### src/rtl/vga_timing_generator.sv
// VGA raster timing generator.
// One pixel counter and one line counter step on the pixel-clock enable.
// The next counter values are decoded and registered together with the
// counters, so every output lines up with the counter position it describes.
module vga_timing_generator #(
  parameter int p_H_VISIBLE_AREA   = 640,
  parameter int p_H_FRONT_PORCH    = 16,
  parameter int p_H_SYNC_PULSE     = 96,
  parameter int p_H_BACK_PORCH     = 48,
  parameter int p_V_VISIBLE_AREA   = 480,
  parameter int p_V_FRONT_PORCH    = 10,
  parameter int p_V_SYNC_PULSE     = 2,
  parameter int p_V_BACK_PORCH     = 33,
  parameter int p_SYNC_ACTIVE_HIGH = 0,
  localparam int XW = ($clog2(p_H_VISIBLE_AREA) > 0) ? $clog2(p_H_VISIBLE_AREA) : 1,
  localparam int YW = ($clog2(p_V_VISIBLE_AREA) > 0) ? $clog2(p_V_VISIBLE_AREA) : 1
) (
  input  logic          i_CLK,
  input  logic          i_RESET,
  input  logic          i_PIXEL_EN,
  output logic          o_HSYNC,
  output logic          o_VSYNC,
  output logic          o_DRAW_ENABLE,
  output logic [XW-1:0] o_SCANLINE_X,
  output logic [YW-1:0] o_SCANLINE_Y,
  output logic          o_LINE_START,
  output logic          o_FRAME_START
);

  localparam int H_TOTAL = p_H_VISIBLE_AREA + p_H_FRONT_PORCH + p_H_SYNC_PULSE + p_H_BACK_PORCH;
  localparam int V_TOTAL = p_V_VISIBLE_AREA + p_V_FRONT_PORCH + p_V_SYNC_PULSE + p_V_BACK_PORCH;
  localparam int HW = ($clog2(H_TOTAL) > 0) ? $clog2(H_TOTAL) : 1;
  localparam int VW = ($clog2(V_TOTAL) > 0) ? $clog2(V_TOTAL) : 1;

  // Region boundaries; all fit in the counter width because each back porch is at least 1.
  localparam logic [HW-1:0] H_LAST     = HW'(H_TOTAL - 1);
  localparam logic [HW-1:0] H_VIS_END  = HW'(p_H_VISIBLE_AREA);
  localparam logic [HW-1:0] H_SYNC_BEG = HW'(p_H_VISIBLE_AREA + p_H_FRONT_PORCH);
  localparam logic [HW-1:0] H_SYNC_END = HW'(p_H_VISIBLE_AREA + p_H_FRONT_PORCH + p_H_SYNC_PULSE);
  localparam logic [VW-1:0] V_LAST     = VW'(V_TOTAL - 1);
  localparam logic [VW-1:0] V_VIS_END  = VW'(p_V_VISIBLE_AREA);
  localparam logic [VW-1:0] V_SYNC_BEG = VW'(p_V_VISIBLE_AREA + p_V_FRONT_PORCH);
  localparam logic [VW-1:0] V_SYNC_END = VW'(p_V_VISIBLE_AREA + p_V_FRONT_PORCH + p_V_SYNC_PULSE);

  localparam logic SYNC_ON  = (p_SYNC_ACTIVE_HIGH != 0) ? 1'b1 : 1'b0;
  localparam logic SYNC_OFF = (p_SYNC_ACTIVE_HIGH != 0) ? 1'b0 : 1'b1;

  logic [HW-1:0] h_cnt_q, h_cnt_d;
  logic [VW-1:0] v_cnt_q, v_cnt_d;
  // Low after reset until the first released edge, which only loads the (0,0)
  // decode; counters must not move on that edge so outputs match them.
  logic          started_q, started_d;
  logic          hsync_q, hsync_d;
  logic          vsync_q, vsync_d;
  logic          draw_q, draw_d;
  logic [XW-1:0] x_q, x_d;
  logic [YW-1:0] y_q, y_d;
  logic          line_start_q, line_start_d;
  logic          frame_start_q, frame_start_d;
  logic          advance_s;
  logic          h_vis_s;
  logic          v_vis_s;

  // Next counter values, start pulses and region decode of the next position.
  always_comb begin
    h_cnt_d       = h_cnt_q;
    v_cnt_d       = v_cnt_q;
    started_d     = 1'b1;
    line_start_d  = 1'b0;
    frame_start_d = 1'b0;
    advance_s     = i_PIXEL_EN & started_q;

    if (advance_s) begin
      if (h_cnt_q == H_LAST) begin
        h_cnt_d = '0;
        if (v_cnt_q == V_LAST) begin
          v_cnt_d = '0;
        end else begin
          v_cnt_d = v_cnt_q + VW'(1);
        end
      end else begin
        h_cnt_d = h_cnt_q + HW'(1);
      end
    end else begin
      h_cnt_d = h_cnt_q;
      v_cnt_d = v_cnt_q;
    end

    if (!started_q) begin
      line_start_d  = 1'b1;
      frame_start_d = 1'b1;
    end else if (advance_s && (h_cnt_d == '0)) begin
      line_start_d  = 1'b1;
      frame_start_d = (v_cnt_d == '0);
    end else begin
      line_start_d  = 1'b0;
      frame_start_d = 1'b0;
    end

    h_vis_s = (h_cnt_d < H_VIS_END);
    v_vis_s = (v_cnt_d < V_VIS_END);
    draw_d  = h_vis_s & v_vis_s;

    if (h_vis_s) begin
      x_d = h_cnt_d[XW-1:0];
    end else begin
      x_d = '0;
    end

    if (v_vis_s) begin
      y_d = v_cnt_d[YW-1:0];
    end else begin
      y_d = '0;
    end

    if ((h_cnt_d >= H_SYNC_BEG) && (h_cnt_d < H_SYNC_END)) begin
      hsync_d = SYNC_ON;
    end else begin
      hsync_d = SYNC_OFF;
    end

    if ((v_cnt_d >= V_SYNC_BEG) && (v_cnt_d < V_SYNC_END)) begin
      vsync_d = SYNC_ON;
    end else begin
      vsync_d = SYNC_OFF;
    end
  end

  // Counter and output registers with synchronous reset.
  always_ff @(posedge i_CLK) begin
    if (i_RESET) begin
      h_cnt_q       <= '0;
      v_cnt_q       <= '0;
      started_q     <= 1'b0;
      hsync_q       <= SYNC_OFF;
      vsync_q       <= SYNC_OFF;
      draw_q        <= 1'b0;
      x_q           <= '0;
      y_q           <= '0;
      line_start_q  <= 1'b0;
      frame_start_q <= 1'b0;
    end else begin
      h_cnt_q       <= h_cnt_d;
      v_cnt_q       <= v_cnt_d;
      started_q     <= started_d;
      hsync_q       <= hsync_d;
      vsync_q       <= vsync_d;
      draw_q        <= draw_d;
      x_q           <= x_d;
      y_q           <= y_d;
      line_start_q  <= line_start_d;
      frame_start_q <= frame_start_d;
    end
  end

  assign o_HSYNC       = hsync_q;
  assign o_VSYNC       = vsync_q;
  assign o_DRAW_ENABLE = draw_q;
  assign o_SCANLINE_X  = x_q;
  assign o_SCANLINE_Y  = y_q;
  assign o_LINE_START  = line_start_q;
  assign o_FRAME_START = frame_start_q;

endmodule

### config.mk
export PLATFORM = ihp-sg13g2
export DESIGN_NAME = vga_timing_generator
export DESIGN_NICKNAME = d
export VERILOG_FILES = /design/src/rtl/vga_timing_generator.sv
export SDC_FILE = /design/constraint.sdc
export NUM_CORES = 1
export LEC_CHECK = 0
export ABC_CLOCK_PERIOD_IN_PS = 4200
export BUFFER_PORTS_ARGS = -buffer_cell sg13g2_buf_4
export CORE_UTILIZATION = 45
export DETAILED_ROUTE_END_ITERATION = 8
export PLACE_DENSITY = 0.64
export SYNTH_ARGS = -nofsm -noshare
export SYNTH_HDL_FRONTEND = slang
export SYNTH_SLANG_ARGS = --single-unit
### constraint.sdc
create_clock -name i_CLK -period 4.2 [get_ports i_CLK]
set_clock_uncertainty 0.15 [all_clocks]
set_input_delay 0.42 -clock i_CLK [delete_from_list [all_inputs] [get_ports i_CLK]]
set_output_delay 0.42 -clock i_CLK [all_outputs]
set_load 0.03 [all_outputs]
== Word-level counts from Yosys, hierarchy flattened ==
Cells that the tools add are included.
Storage, ports and cells
  register bits: 45
  input bits: 3
  output and inout port bits: 24
  logic and storage cells: 43
Operators by class
  add/sub/neg operators: 2
  $lt $le $gt $ge: 6
  eq/ne operators: 2
  muxes and demuxes: 12
  bitwise operators: 4
  reductions and logical operators: 7
Operators with widths (count)
  $mux W10: 5
  $add A10 B1 Y10 const B: 2
  $eq A10 B10 Y1 const B: 2
  $logic_not A10 Y1: 2
  $lt A10 B10 Y1 const B: 2
  $lt A10 B9 Y1 const B: 2
  $ge A10 B10 Y1 const B: 1
  $ge A10 B9 Y1 const B: 1
  $mux W1: 7
  $reduce_or A2 Y1: 2
  $logic_and A1 B1 Y1: 3
  $and A1 B1 Y1: 2
  $not A1 Y1: 2

== Depth between registers and ports, before layout ==
Gate-level depths: netlist of the first run.
  depth in word-level cells: 7
  gate-level depth with buffers: 7
  mapped depth without buffers: 6

== Worst setup path before layout of the first run ==
No wires, ideal clock.
  kind: input -> register
  start: input port i_PIXEL_EN
  end: register draw_q, in the netlist o_DRAW_ENABLE
  library setup time: 0.125 ns
  arrival time: 1.272 ns
  required time: 3.925 ns
  path slack: 2.653 ns
  stages: 7
  buffers on the path: 1
  cell sequence: and4_1 nand2b_1 nor4_2 o21ai_1 a22oi_1 buf_4 nor3_2
Between the ends
  cells in the longest elaborated chain, start to end: 4
  elaborated cells between the ends (all ways): 6
  those cells by class: 2 x order compare; 2 x mux; 2 x bitwise
Ends and longest elaborated chain
  from (decl): RTL line 20  | input logic i_PIXEL_EN,
  $and A1 B1 Y1 *: RTL line 71  | advance_s = i_PIXEL_EN & started_q;
  $mux W10: RTL line 73  | if (advance_s) begin
  $lt A10 B10 Y1 / $lt A10 B9 Y1 (equally long branches): RTL line 100, 101
  $and A1 B1 Y1 *: RTL line 102  | draw_d = h_vis_s & v_vis_s;
  to (signal assigned): RTL line 148  | draw_q <= draw_d;
  to (decl): RTL line 55  | logic draw_q, draw_d;
Mark *: on every way between the ends. The rest lies on a longest branch, timed or not.
A chain may end at the register's enable or synchronous reset.

== Worst setup path in the final report of the first run ==
  start: register h_cnt_q[8]
  end: register draw_q, in the netlist o_DRAW_ENABLE
Between the ends
  cells in the longest elaborated chain, start to end: 5
  elaborated cells between the ends (all ways): 9
  those cells by class: 1 x add/sub; 2 x order compare; 1 x eq/ne; 4 x mux; 1 x bitwise
Ends and longest elaborated chain
  from (decl): RTL line 48  | logic [HW-1:0] h_cnt_q, h_cnt_d;
  from (signal assigned): RTL line 143  | h_cnt_q <= h_cnt_d;
  $add A10 B1 Y10 / $eq A10 B10 Y1 (equally long branches): RTL line 82, 74
  $mux W10: RTL line 74  | if (h_cnt_q == H_LAST) begin
  $mux W10: RTL line 73
  $lt A10 B10 Y1 / $lt A10 B9 Y1 (equally long branches): RTL line 100, 101
  $and A1 B1 Y1 *: RTL line 102
Marked as above.

==> results.py, run 1 <==
metrics = {
    "run_status": {
        "outcome": "finished, final reports clean",
    },
    "global_route": {
        "grt_pass1_wl_mm": 9.302,
        "grt_pass1_vias": 1569,
        "antenna_found_initial": 0,
        "overflow": 0,
        "grt_util_all_layers_pct": 5.274,
        "grt_max_degree": 9,
    },
    "yosys": {
        "avgSynthCellArea_um2": 18.34,
        "synth_most_common_cell": "dfrbpq_1",
        "synth.top_cells.by_area": "dfrbpq_1, nor2b_1, nor2_1",
        "syn_inst": 210,
        "yosysTopAreaCell": "dfrbpq_1",
        "synthXorXnorAreaFrac_pct": 6.029,
        "synth_comb_area_leader": "simple AND/OR/NAND/NOR gates",
        "muxShareOfSynthArea_pct": 0.4710,
        "synth-compound-area-share_pct": 5.979,
        "synth_common_cells": "dfrbpq_1, nor2_1, nor2b_1",
        "ys.flop_type": "dfrbpq_1",
        "syn-cell-area_um2": 3852,
        "yosysSeqAreaShare_pct": 57.23,
        "yosys_warnings": 1,
        "synth_top_area_share_pct": 57.23,
        "synth_cell_types": 33,
        "synth-seq-cells": 45,
        "synth-simple-area-share_pct": 27.46,
    },
    "detailed_routing": {
        "wl_metal3_mm": 2.630,
        "metal2_length_mm": 3.023,
        "wl_per_cell_um": 19.51,
        "drtPass1Iterations": 4,
        "drt-total-wl_mm": 5.696,
        "route.metal4.wl_um": 43,
        "dr_total_vias": 1534,
        "viasPerCell": 5.253,
        "drt_iter0_markers": 96,
        "ant_nets": 0,
        "post-route-drc-count": 0,
    },
    "worst_hold_path": {
        "holdCritStartpoint": "i_RESET",
        "min_to": "o_DRAW_ENABLE$_SDFF_PP0_",
        "hp-class": "in -> reg",
        "holdPathStages": 2,
    },
    "worst_setup_path": {
        "critPathSlowestCell": "nand4_1",
        "reg2reg_to": "o_DRAW_ENABLE$_SDFF_PP0_",
        "cpPeakStageDelay_ns": 0.32,
        "cp_top_family": "simple AND/OR/NAND/NOR gates",
        "arrival_ns": 1.76,
        "r2r_start": "h_cnt_q[8]$_SDFF_PP0_",
        "rr_worst_depth": 7,
        "crit_fanout": 8,
        "r2r_slack_ns": 2.40,
        "cp.depth": 7,
        "crit_type": "reg -> reg",
        "critPathBufInv": 1,
        "crit_chain": "and2_1, nand4_1, nor4_2, o21ai_1, a22oi_1, buf_1, nor3_2",
        "cp-start-kind": "flop",
        "cp.required_ns": 4.16,
        "endpoint_kind": "flop",
    },
    "die": {
        "dieArea_um2": 16260,
        "start_util_pct": 46.07,
        "die_w_um": 127.5,
        "io_pins": 27,
        "rows": 24,
        "die_h_um": 127.5,
        "nWellTaps": 0,
        "core_area_um2": 8361,
    },
    "clocking": {
        "cts_sinks": 45,
        "cts_resized": 0,
        "clkTransAtPathRegs_ns": 0.04,
        "hold_buffers": 0,
        "cts_root_buf": "buf_4",
        "cts_buffers": 9,
        "cts.path.max_buffers": 2,
        "cts_tree": "done",
        "cts_setup_buffers": 0,
        "clkLatencyLatePin_ns": 0.23,
        "htree_levels": 3,
    },
    "timing": {
        "setup_viol": 0,
        "slew_headroom_pct": 86.15,
        "hold_viol": 0,
        "grt_setup_unrepaired": "false",
        "fmax_mhz": 555.9,
        "drv_fanout": 0,
        "fin_crit_ns": 1.799,
        "post-route-period-util_pct": 42.83,
        "fin_tns_setup_ns": 0,
        "worst_pin_slew_ns": 0.3473,
        "hold_slack_ns": 0.1989,
        "report.final.slew_viol_count": 0,
    },
    "pwr": {
        "pwr-share-comb_pct": 2.3,
        "p_clk_share_pct": 22.2,
        "power.leakage_nw": 249.3,
        "seqPwrFrac_pct": 75.5,
        "p_sw_mw": 0.1032,
        "switching_share_pct": 13.41,
        "ir_worst_vdd_mv": 1.612,
        "p_per_area_nw_per_um2": 165.0,
        "finalPower_mw": 0.7695,
        "internal_power_mw": 0.6661,
    },
    "placed_design": {
        "dpl.hpwl_mm": 4.404,
        "io_buffers": 26,
        "gp_congestion": 0.4567,
        "place_area_um2": 4518,
        "numPlacedInstances": 280,
    },
    "layout": {
        "final_nets": 294,
        "instances_no_fill": 292,
        "fin_area_um2": 4665,
        "syn_to_final_growth_pct": 21.10,
        "drive_above_1_share_pct": 14.04,
        "diodes": 0,
    },
    "run": {
        "maxCapViolations": 0,
    },
}
[power groups by stage]
stage / clock network, mW / registers [mW] / logic [mW]
after floorplan: 0 / 0.591 / 0.00934
after global placement: 0 / 0.588 / 0.0173
after detailed placement: 0 / 0.588 / 0.0175
after CTS: 0.178 / 0.581 / 0.0176
after global routing: 0.196 / 0.580 / 0.0198
final: 0.171 / 0.581 / 0.0177
[registers in the layout, indices dropped and copies added (netlist names)]
register	cells
h_cnt_q	10
o_DRAW_ENABLE	1
o_FRAME_START	1
o_HSYNC	1
o_LINE_START	1
o_SCANLINE_X	10
o_SCANLINE_Y	9
o_VSYNC	1
started_q	1
v_cnt_q	10
[cell usage in the layout, fill, tap and decap left out, drive strengths merged, types with 4 or more instances in the layout]
cell,instances
and2,7
inv,8
o21ai,10
nor2,25
or2,5
dfrbpq,45
xor2,9
tiehi,45
a21oi,6
nand3,11
nand4,8
nand2b,4
buf,41
nand2,12
nor2b,20
nor3,9
xnor2,7
[through the flow]
| step | worst slack (ns) | util, % |
|---|---|---|
| after floorplan | 2.653 | - |
| after global placement | 2.237 | 54.04 |
| after detailed placement | 2.215 | 54.04 |
| after CTS | 2.371 | 55.79 |
| after global routing | 2.214 | 55.79 |
| final | 2.401 | 55.79 |
[cells by family after synthesis]
group,Yosys count
buffers and inverters,11
muxes,1
other,1
AOI/OAI and AO/OA,23
xor gates and xnor gates,16
and+or+nand+nor,113
DFF,45
[how the worst max path moves through the flow]
stage	from	slack, ns	to
3_5_place_dp	i_PIXEL_EN	2.22	o_SCANLINE_Y[5]$_SDFF_PP0_
2_1_floorplan	i_PIXEL_EN	2.65	o_DRAW_ENABLE$_SDFF_PP0_
5_1_grt	h_cnt_q[8]$_SDFF_PP0_	2.21	o_SCANLINE_Y[5]$_SDFF_PP0_
3_3_place_gp	i_PIXEL_EN	2.24	o_SCANLINE_Y[5]$_SDFF_PP0_
6_report	h_cnt_q[8]$_SDFF_PP0_	2.40	o_DRAW_ENABLE$_SDFF_PP0_
4_1_cts	h_cnt_q[8]$_SDFF_PP0_	2.37	o_SCANLINE_Y[5]$_SDFF_PP0_
[area by class of cell]
class / count / area [um2]
Tie cell: 45 / 326.6
Clock buffer: 9 / 130.6
Clock inverter: 3 / 16.33
Multi-Input combinational cell: 153 / 1539
Timing Repair Buffer: 32 / 420.9
Fill cell: 477 / 3696
Sequential cell: 45 / 2205
Inverter: 5 / 27.22
[routing by layer]
metal	share of wire [%]	track usage, %
Metal5	0	0
Metal2	53	13.07
Metal3	46	8.541
Metal4	0.75	0
Power figures use the tool's default switching activity.
==> run 2: changes to the inputs <==
Settings changed: ABC_CLOCK_PERIOD_IN_PS 4200 to 1800.
Clock period 4.2 ns to 1.8 ns, I/O delays scaled along.
==> run 2 against run 1 <==
  * Clock power rose by 130%
  * Highest routed layer unchanged
  * Worst hold slack got worse by 0.14 ns
  * Sequential share of layout area fell by 0.74 points
  * Routed wire length rose by 4.8%
  * Register-to-register slack got worse by 2.2 ns
  * Setup slack got worse by 2.2 ns
  * Critical endpoint is now o_SCANLINE_Y[0]$_SDFF_PP0_
  * Count of clock-buffer cells in the layout did not move
  * Via count rose by 5.5%
  * First-iteration DRC count rose by 25%
  * Largest cell class unchanged
==> results.py, run 2 (synthesized netlist as in run 1, its figures left out) <==
metrics = {
    "run_status": {
        "outcome": "finished, final reports clean",
    },
    "die": {
        "nWellTaps": 0,
        "die_w_um": 127.5,
        "io_pins": 27,
        "rows": 24,
        "dieArea_um2": 16260,
        "core_area_um2": 8361,
        "start_util_pct": 46.07,
        "die_h_um": 127.5,
    },
    "timing": {
        "hold_viol": 0,
        "report.final.slew_viol_count": 0,
        "drv_fanout": 0,
        "grt_setup_unrepaired": "false",
        "fmax_mhz": 629.5,
        "fin_crit_ns": 1.589,
        "setup_slack_ns": 0.2115,
        "fin_tns_setup_ns": 0,
        "post-route-period-util_pct": 88.25,
        "slew_headroom_pct": 90.74,
        "worst_pin_slew_ns": 0.2322,
        "setup_viol": 0,
    },
    "layout": {
        "layout_common_cells": "dfrbpq_1, tiehi, buf_4",
        "instances_no_fill": 301,
        "diodes": 0,
        "syn_to_final_growth_pct": 23.03,
        "drive_above_1_share_pct": 13.62,
        "multiInputGateArea_um2": 1539,
        "final_nets": 303,
        "seqCellArea_um2": 2205,
        "nFillCells": 490,
    },
    "global_route": {
        "overflow": 0,
        "antenna_found_initial": 0,
        "grt_pass1_vias": 1716,
        "grt_max_degree": 9,
        "grt_pass1_wl_mm": 9.979,
        "grt_util_all_layers_pct": 5.625,
    },
    "pwr": {
        "seqPwrFrac_pct": 75.5,
        "pwr-share-comb_pct": 2.4,
        "power.leakage_nw": 240.3,
        "p_per_area_nw_per_um2": 379.2,
        "switching_share_pct": 13.41,
        "p_sw_mw": 0.2410,
        "internal_power_mw": 1.556,
        "p_clk_share_pct": 22.1,
        "ir_worst_vdd_mv": 4.227,
    },
    "worst_hold_path": {
        "hp-class": "in -> reg",
    },
    "worst_setup_path": {
        "arrival_ns": 1.55,
        "cp.required_ns": 1.76,
        "crit_type": "reg -> reg",
        "cp-endpoint": "o_SCANLINE_Y[0]$_SDFF_PP0_",
        "crit_fanout": 7,
        "cp-start-kind": "flop",
        "reg2reg_to": "o_SCANLINE_Y[0]$_SDFF_PP0_",
        "crit_start": "started_q$_DFF_P_",
        "r2r_slack_ns": 0.21,
        "r2r_start": "started_q$_DFF_P_",
        "endpoint_kind": "flop",
        "rr_worst_depth": 6,
    },
    "clocking": {
        "cts.path.max_buffers": 2,
        "cts_buffers": 9,
        "cts_root_buf": "buf_4",
        "clkTransAtPathRegs_ns": 0.05,
        "htree_levels": 3,
        "cts_tree": "done",
        "cts_sinks": 45,
        "cts_resized": 0,
        "clkLatencyLatePin_ns": 0.23,
    },
    "placed_design": {
        "io_buffers": 26,
        "dpl.hpwl_mm": 4.649,
        "gp_congestion": 0.4600,
        "dp_slack_ns": 0.1234,
        "numPlacedInstances": 287,
    },
    "detailed_routing": {
        "drt_iter0_markers": 120,
        "wl_per_cell_um": 19.82,
        "dr_total_vias": 1618,
        "drt-total-wl_mm": 5.967,
        "ant_nets": 0,
        "drtPass1Iterations": 4,
        "viasPerCell": 5.375,
        "post-route-drc-count": 0,
    },
    "run": {
        "maxCapViolations": 0,
    },
}
-- run 2: cell types whose count changed in the layout (fill, tap and decap cells not counted), sizes merged --
cell,previous run,this run
buf,41,49
dlygate4sd3,0,1
-- run 2: worst min path at each step --
| stage | end | depth (start not counted) | slack [ns] | startpoint |
|---|---|---|---|---|
| finish | h_cnt_q[0]$_SDFF_PP0_ | 4 | 0.06 | i_PIXEL_EN |
| global route | h_cnt_q[0]$_SDFF_PP0_ | 4 | 0.06 | i_PIXEL_EN |
| CTS | h_cnt_q[0]$_SDFF_PP0_ | 4 | 0.05 | i_PIXEL_EN |
| detailed placement | o_SCANLINE_X[9]$_SDFF_PP0_ | 2 | 0.19 | i_RESET |
| global placement | o_SCANLINE_X[9]$_SDFF_PP0_ | 2 | 0.18 | i_RESET |
| floorplan | v_cnt_q[0]$_SDFF_PP0_ | 2 | 0.16 | v_cnt_q[0]$_SDFF_PP0_ |
-- run 2: timing repair --
| item | CTS | global route |
|---|---|---|
| hold endpoints to repair | 1 | 0 |
| hold buffers | 1 | 0 |
| setup buffers | 0 | 1 |
| setup endpoints to repair | 0 | 5 |
-- run 2: layer usage --
metal | part of all wire, % | wire length (um) | vias to the layer above | GRT usage [%]
Metal1 | - | - | 891 | -
Metal2 | 53 | 3171 | 702 | 14.55
Metal3 | 45 | 2668 | 25 | 8.408
Metal4 | 2.1 | 127 | 0 | 0.3239
Metal5 | 0 | 0 | - | 0
-- run 2: layout make-up --
cell class / count / area share (%)
inverter: 5 / 0.5743
sequential: 45 / 46.52
multi-input combinational: 153 / 32.47
timing repair buffer: 41 / 10.45
clock inverter: 3 / 0.3446
tie: 45 / 6.891
clock buffer: 9 / 2.757
-- run 2: worst max-delay path: stages, from the launching register on --
cell and delay, ns:
dfrbpq_1 0.24, nand4_1 0.18, or4_1 0.36, o21ai_1 0.16
a22oi_1 0.16, buf_1 0.15, nor2b_1 0.06
-- run 2: power by group through the flow --
stage | sequential (mW) | clock, mW | combinational (mW)
2_1_floorplan | 1.38 | 0 | 0.0218
3_3_place_gp | 1.37 | 0 | 0.0416
3_5_place_dp | 1.37 | 0 | 0.0417
4_1_cts | 1.36 | 0.414 | 0.0434
5_1_grt | 1.35 | 0.452 | 0.0497
6_report | 1.36 | 0.397 | 0.0439
-- run 2: stage by stage --
stage	cell area, um2	util, %	power, mW	hold slack, ns
detailed placement	4569	54.64	1.415	0.1867
CTS	4732	56.60	1.812	0.05252
floorplan	4171	-	1.400	0.1613
global placement	4569	54.64	1.414	0.1753
finish	4739	56.68	1.797	0.06113
global route	4739	56.68	1.856	0.05840
==> run 3: changes to the inputs <==
Settings changed: REMOVE_ABC_BUFFERS set to 1.
==> run 3 against run 2 <==
  * Worst hold slack worse by 0.0064 ns
  * Routed wire length is 0.74% lower
  * Sequential power hardly changed
  * Non-clock buffer count is 2 lower
  * Setup slack worse by 0.040 ns
  * Final area is 0.23% lower
  * Critical path type unchanged
  * Highest routed layer unchanged
==> results.py, run 3 (synthesized netlist as in run 1, its figures left out) <==
metrics = {
    "detailed_routing": {
        "ant_nets": 0,
        "post-route-drc-count": 0,
        "metal2_length_mm": 3.258,
        "wl_metal3_mm": 2.606,
        "drtPass1Iterations": 4,
        "viasPerCell": 5.161,
        "drt-total-wl_mm": 5.923,
        "route.metal4.wl_um": 57,
        "drt_iter0_markers": 97,
        "dr_total_vias": 1543,
        "wl_per_cell_um": 19.81,
    },
    "die": {
        "io_pins": 27,
        "start_util_pct": 46.07,
        "die_w_um": 127.5,
        "rows": 24,
        "die_h_um": 127.5,
        "nWellTaps": 0,
        "dieArea_um2": 16260,
        "core_area_um2": 8361,
    },
    "global_route": {
        "grt_max_degree": 9,
        "overflow": 0,
        "grt_util_all_layers_pct": 5.529,
        "antenna_found_initial": 0,
        "grt_pass1_wl_mm": 9.792,
        "grt_pass1_vias": 1658,
    },
    "worst_setup_path": {
        "cp.required_ns": 1.77,
        "r2r_slack_ns": 0.17,
        "reg2reg_to": "o_SCANLINE_Y[8]$_SDFF_PP0_",
        "cp-start-kind": "flop",
        "r2r_start": "started_q$_DFF_P_",
        "endpoint_kind": "flop",
        "rr_worst_depth": 7,
        "arrival_ns": 1.60,
        "crit_fanout": 7,
        "crit_type": "reg -> reg",
    },
    "layout": {
        "instances_no_fill": 299,
        "layout_common_cells": "dfrbpq_1, tiehi, buf_4",
        "diodes": 0,
        "syn_to_final_growth_pct": 22.75,
        "final_nets": 301,
        "drive_above_1_share_pct": 14.38,
    },
    "clocking": {
        "cts_tree": "done",
        "cts_root_buf": "buf_4",
        "cts_sinks": 45,
        "clkLatencyLatePin_ns": 0.24,
        "clkTransAtPathRegs_ns": 0.04,
        "htree_levels": 3,
        "cts_resized": 0,
        "cts_buffers": 9,
        "cts.path.max_buffers": 2,
    },
    "timing": {
        "fmax_mhz": 614.1,
        "setup_slack_ns": 0.1717,
        "report.final.slew_viol_count": 0,
        "setup_viol": 0,
        "slew_headroom_pct": 90.41,
        "post-route-period-util_pct": 90.46,
        "fin_crit_ns": 1.628,
        "worst_pin_slew_ns": 0.2405,
        "grt_setup_unrepaired": "false",
        "hold_viol": 0,
        "fin_tns_setup_ns": 0,
        "drv_fanout": 0,
    },
    "worst_hold_path": {
        "min_to": "h_cnt_q[0]$_SDFF_PP0_",
        "holdPathStages": 4,
        "hp-class": "in -> reg",
        "holdCritStartpoint": "i_PIXEL_EN",
    },
    "run": {
        "maxCapViolations": 0,
    },
    "placed_design": {
        "gp_congestion": 0.4695,
        "io_buffers": 26,
        "dpl.hpwl_mm": 4.599,
        "dp_slack_ns": 0.1155,
        "numPlacedInstances": 284,
    },
    "pwr": {
        "pwr-share-comb_pct": 2.4,
        "power.leakage_nw": 242.3,
        "ir_worst_vdd_mv": 2.566,
        "p_clk_share_pct": 22.4,
        "finalPower_mw": 1.803,
        "seqPwrFrac_pct": 75.2,
        "switching_share_pct": 13.74,
        "internal_power_mw": 1.555,
        "p_per_area_nw_per_um2": 381.3,
        "p_sw_mw": 0.2477,
    },
    "run_status": {
        "outcome": "finished, final reports clean",
    },
}
[run 3: cell types whose count changed in the layout (fill, tap and decap cells not counted), sizes merged]
| cell | delta |
|---|---|
| buf | -2 |
[run 3: through the flow]
step	cell area [um2]	utilization, %	hold slack (ns)
final	4728	56.55	0.05471
after global routing	4728	56.55	0.04687
after CTS	4712	56.36	0.05320
after detailed placement	4549	54.41	0.2033
after global placement	4549	54.41	0.2038
after floorplan	4097	-	0.08585
[run 3: routing by layer]
metal / up-vias / global-route usage [%] / share of wire, %
Metal5: - / 0 / 0
Metal4: 0 / 0 / 0.96
Metal3: 17 / 8.475 / 44
Metal2: 641 / 14.34 / 55
Metal1: 885 / - / -
[run 3: worst max-delay path by stage]
stage / startpoint / endpoint
after floorplan: started_q$_DFF_P_ / o_SCANLINE_X[6]$_SDFF_PP0_
final: started_q$_DFF_P_ / o_SCANLINE_Y[8]$_SDFF_PP0_
after global routing: started_q$_DFF_P_ / o_SCANLINE_Y[3]$_SDFF_PP0_
after global placement: i_PIXEL_EN / o_DRAW_ENABLE$_SDFF_PP0_
after detailed placement: started_q$_DFF_P_ / o_DRAW_ENABLE$_SDFF_PP0_
after CTS: started_q$_DFF_P_ / o_DRAW_ENABLE$_SDFF_PP0_
[run 3: repair_timing]
item                                    in CTS  in global routing
endpoints found under the setup margin       0                  6
hold buffers                                 1                  0
endpoints found under the hold margin        4                  0
setup buffers                                0                  2
[run 3: power by group through the flow]
| stage | Combinational, mW | Clock [mW] | Sequential [mW] |
|---|---|---|---|
| after global placement | 0.0410 | 0 | 1.37 |
| after detailed placement | 0.0414 | 0 | 1.37 |
| after floorplan | 0.0159 | 0 | 1.38 |
| after global routing | 0.0494 | 0.456 | 1.35 |
| after CTS | 0.0429 | 0.418 | 1.36 |
| final | 0.0434 | 0.404 | 1.36 |
[run 3: area by class of cell]
cell class | count | area [um2]
Clock inverter | 3 | 16.33
Timing Repair Buffer | 39 | 484.4
Clock buffer | 9 | 130.6
Multi-Input combinational cell | 153 | 1539
Tie cell | 45 | 326.6
Fill cell | 491 | 3632
Inverter | 5 | 27.22
Sequential cell | 45 | 2205
[run 3: worst max-delay path, cell delays in order (launching register included)]
cell and delay [ns]:
dfrbpq_1 0.24, and4_1 0.22, nand2b_1 0.20, nor4_2 0.24
o21ai_1 0.10, a22oi_1 0.11, buf_1 0.18, nor2b_1 0.06
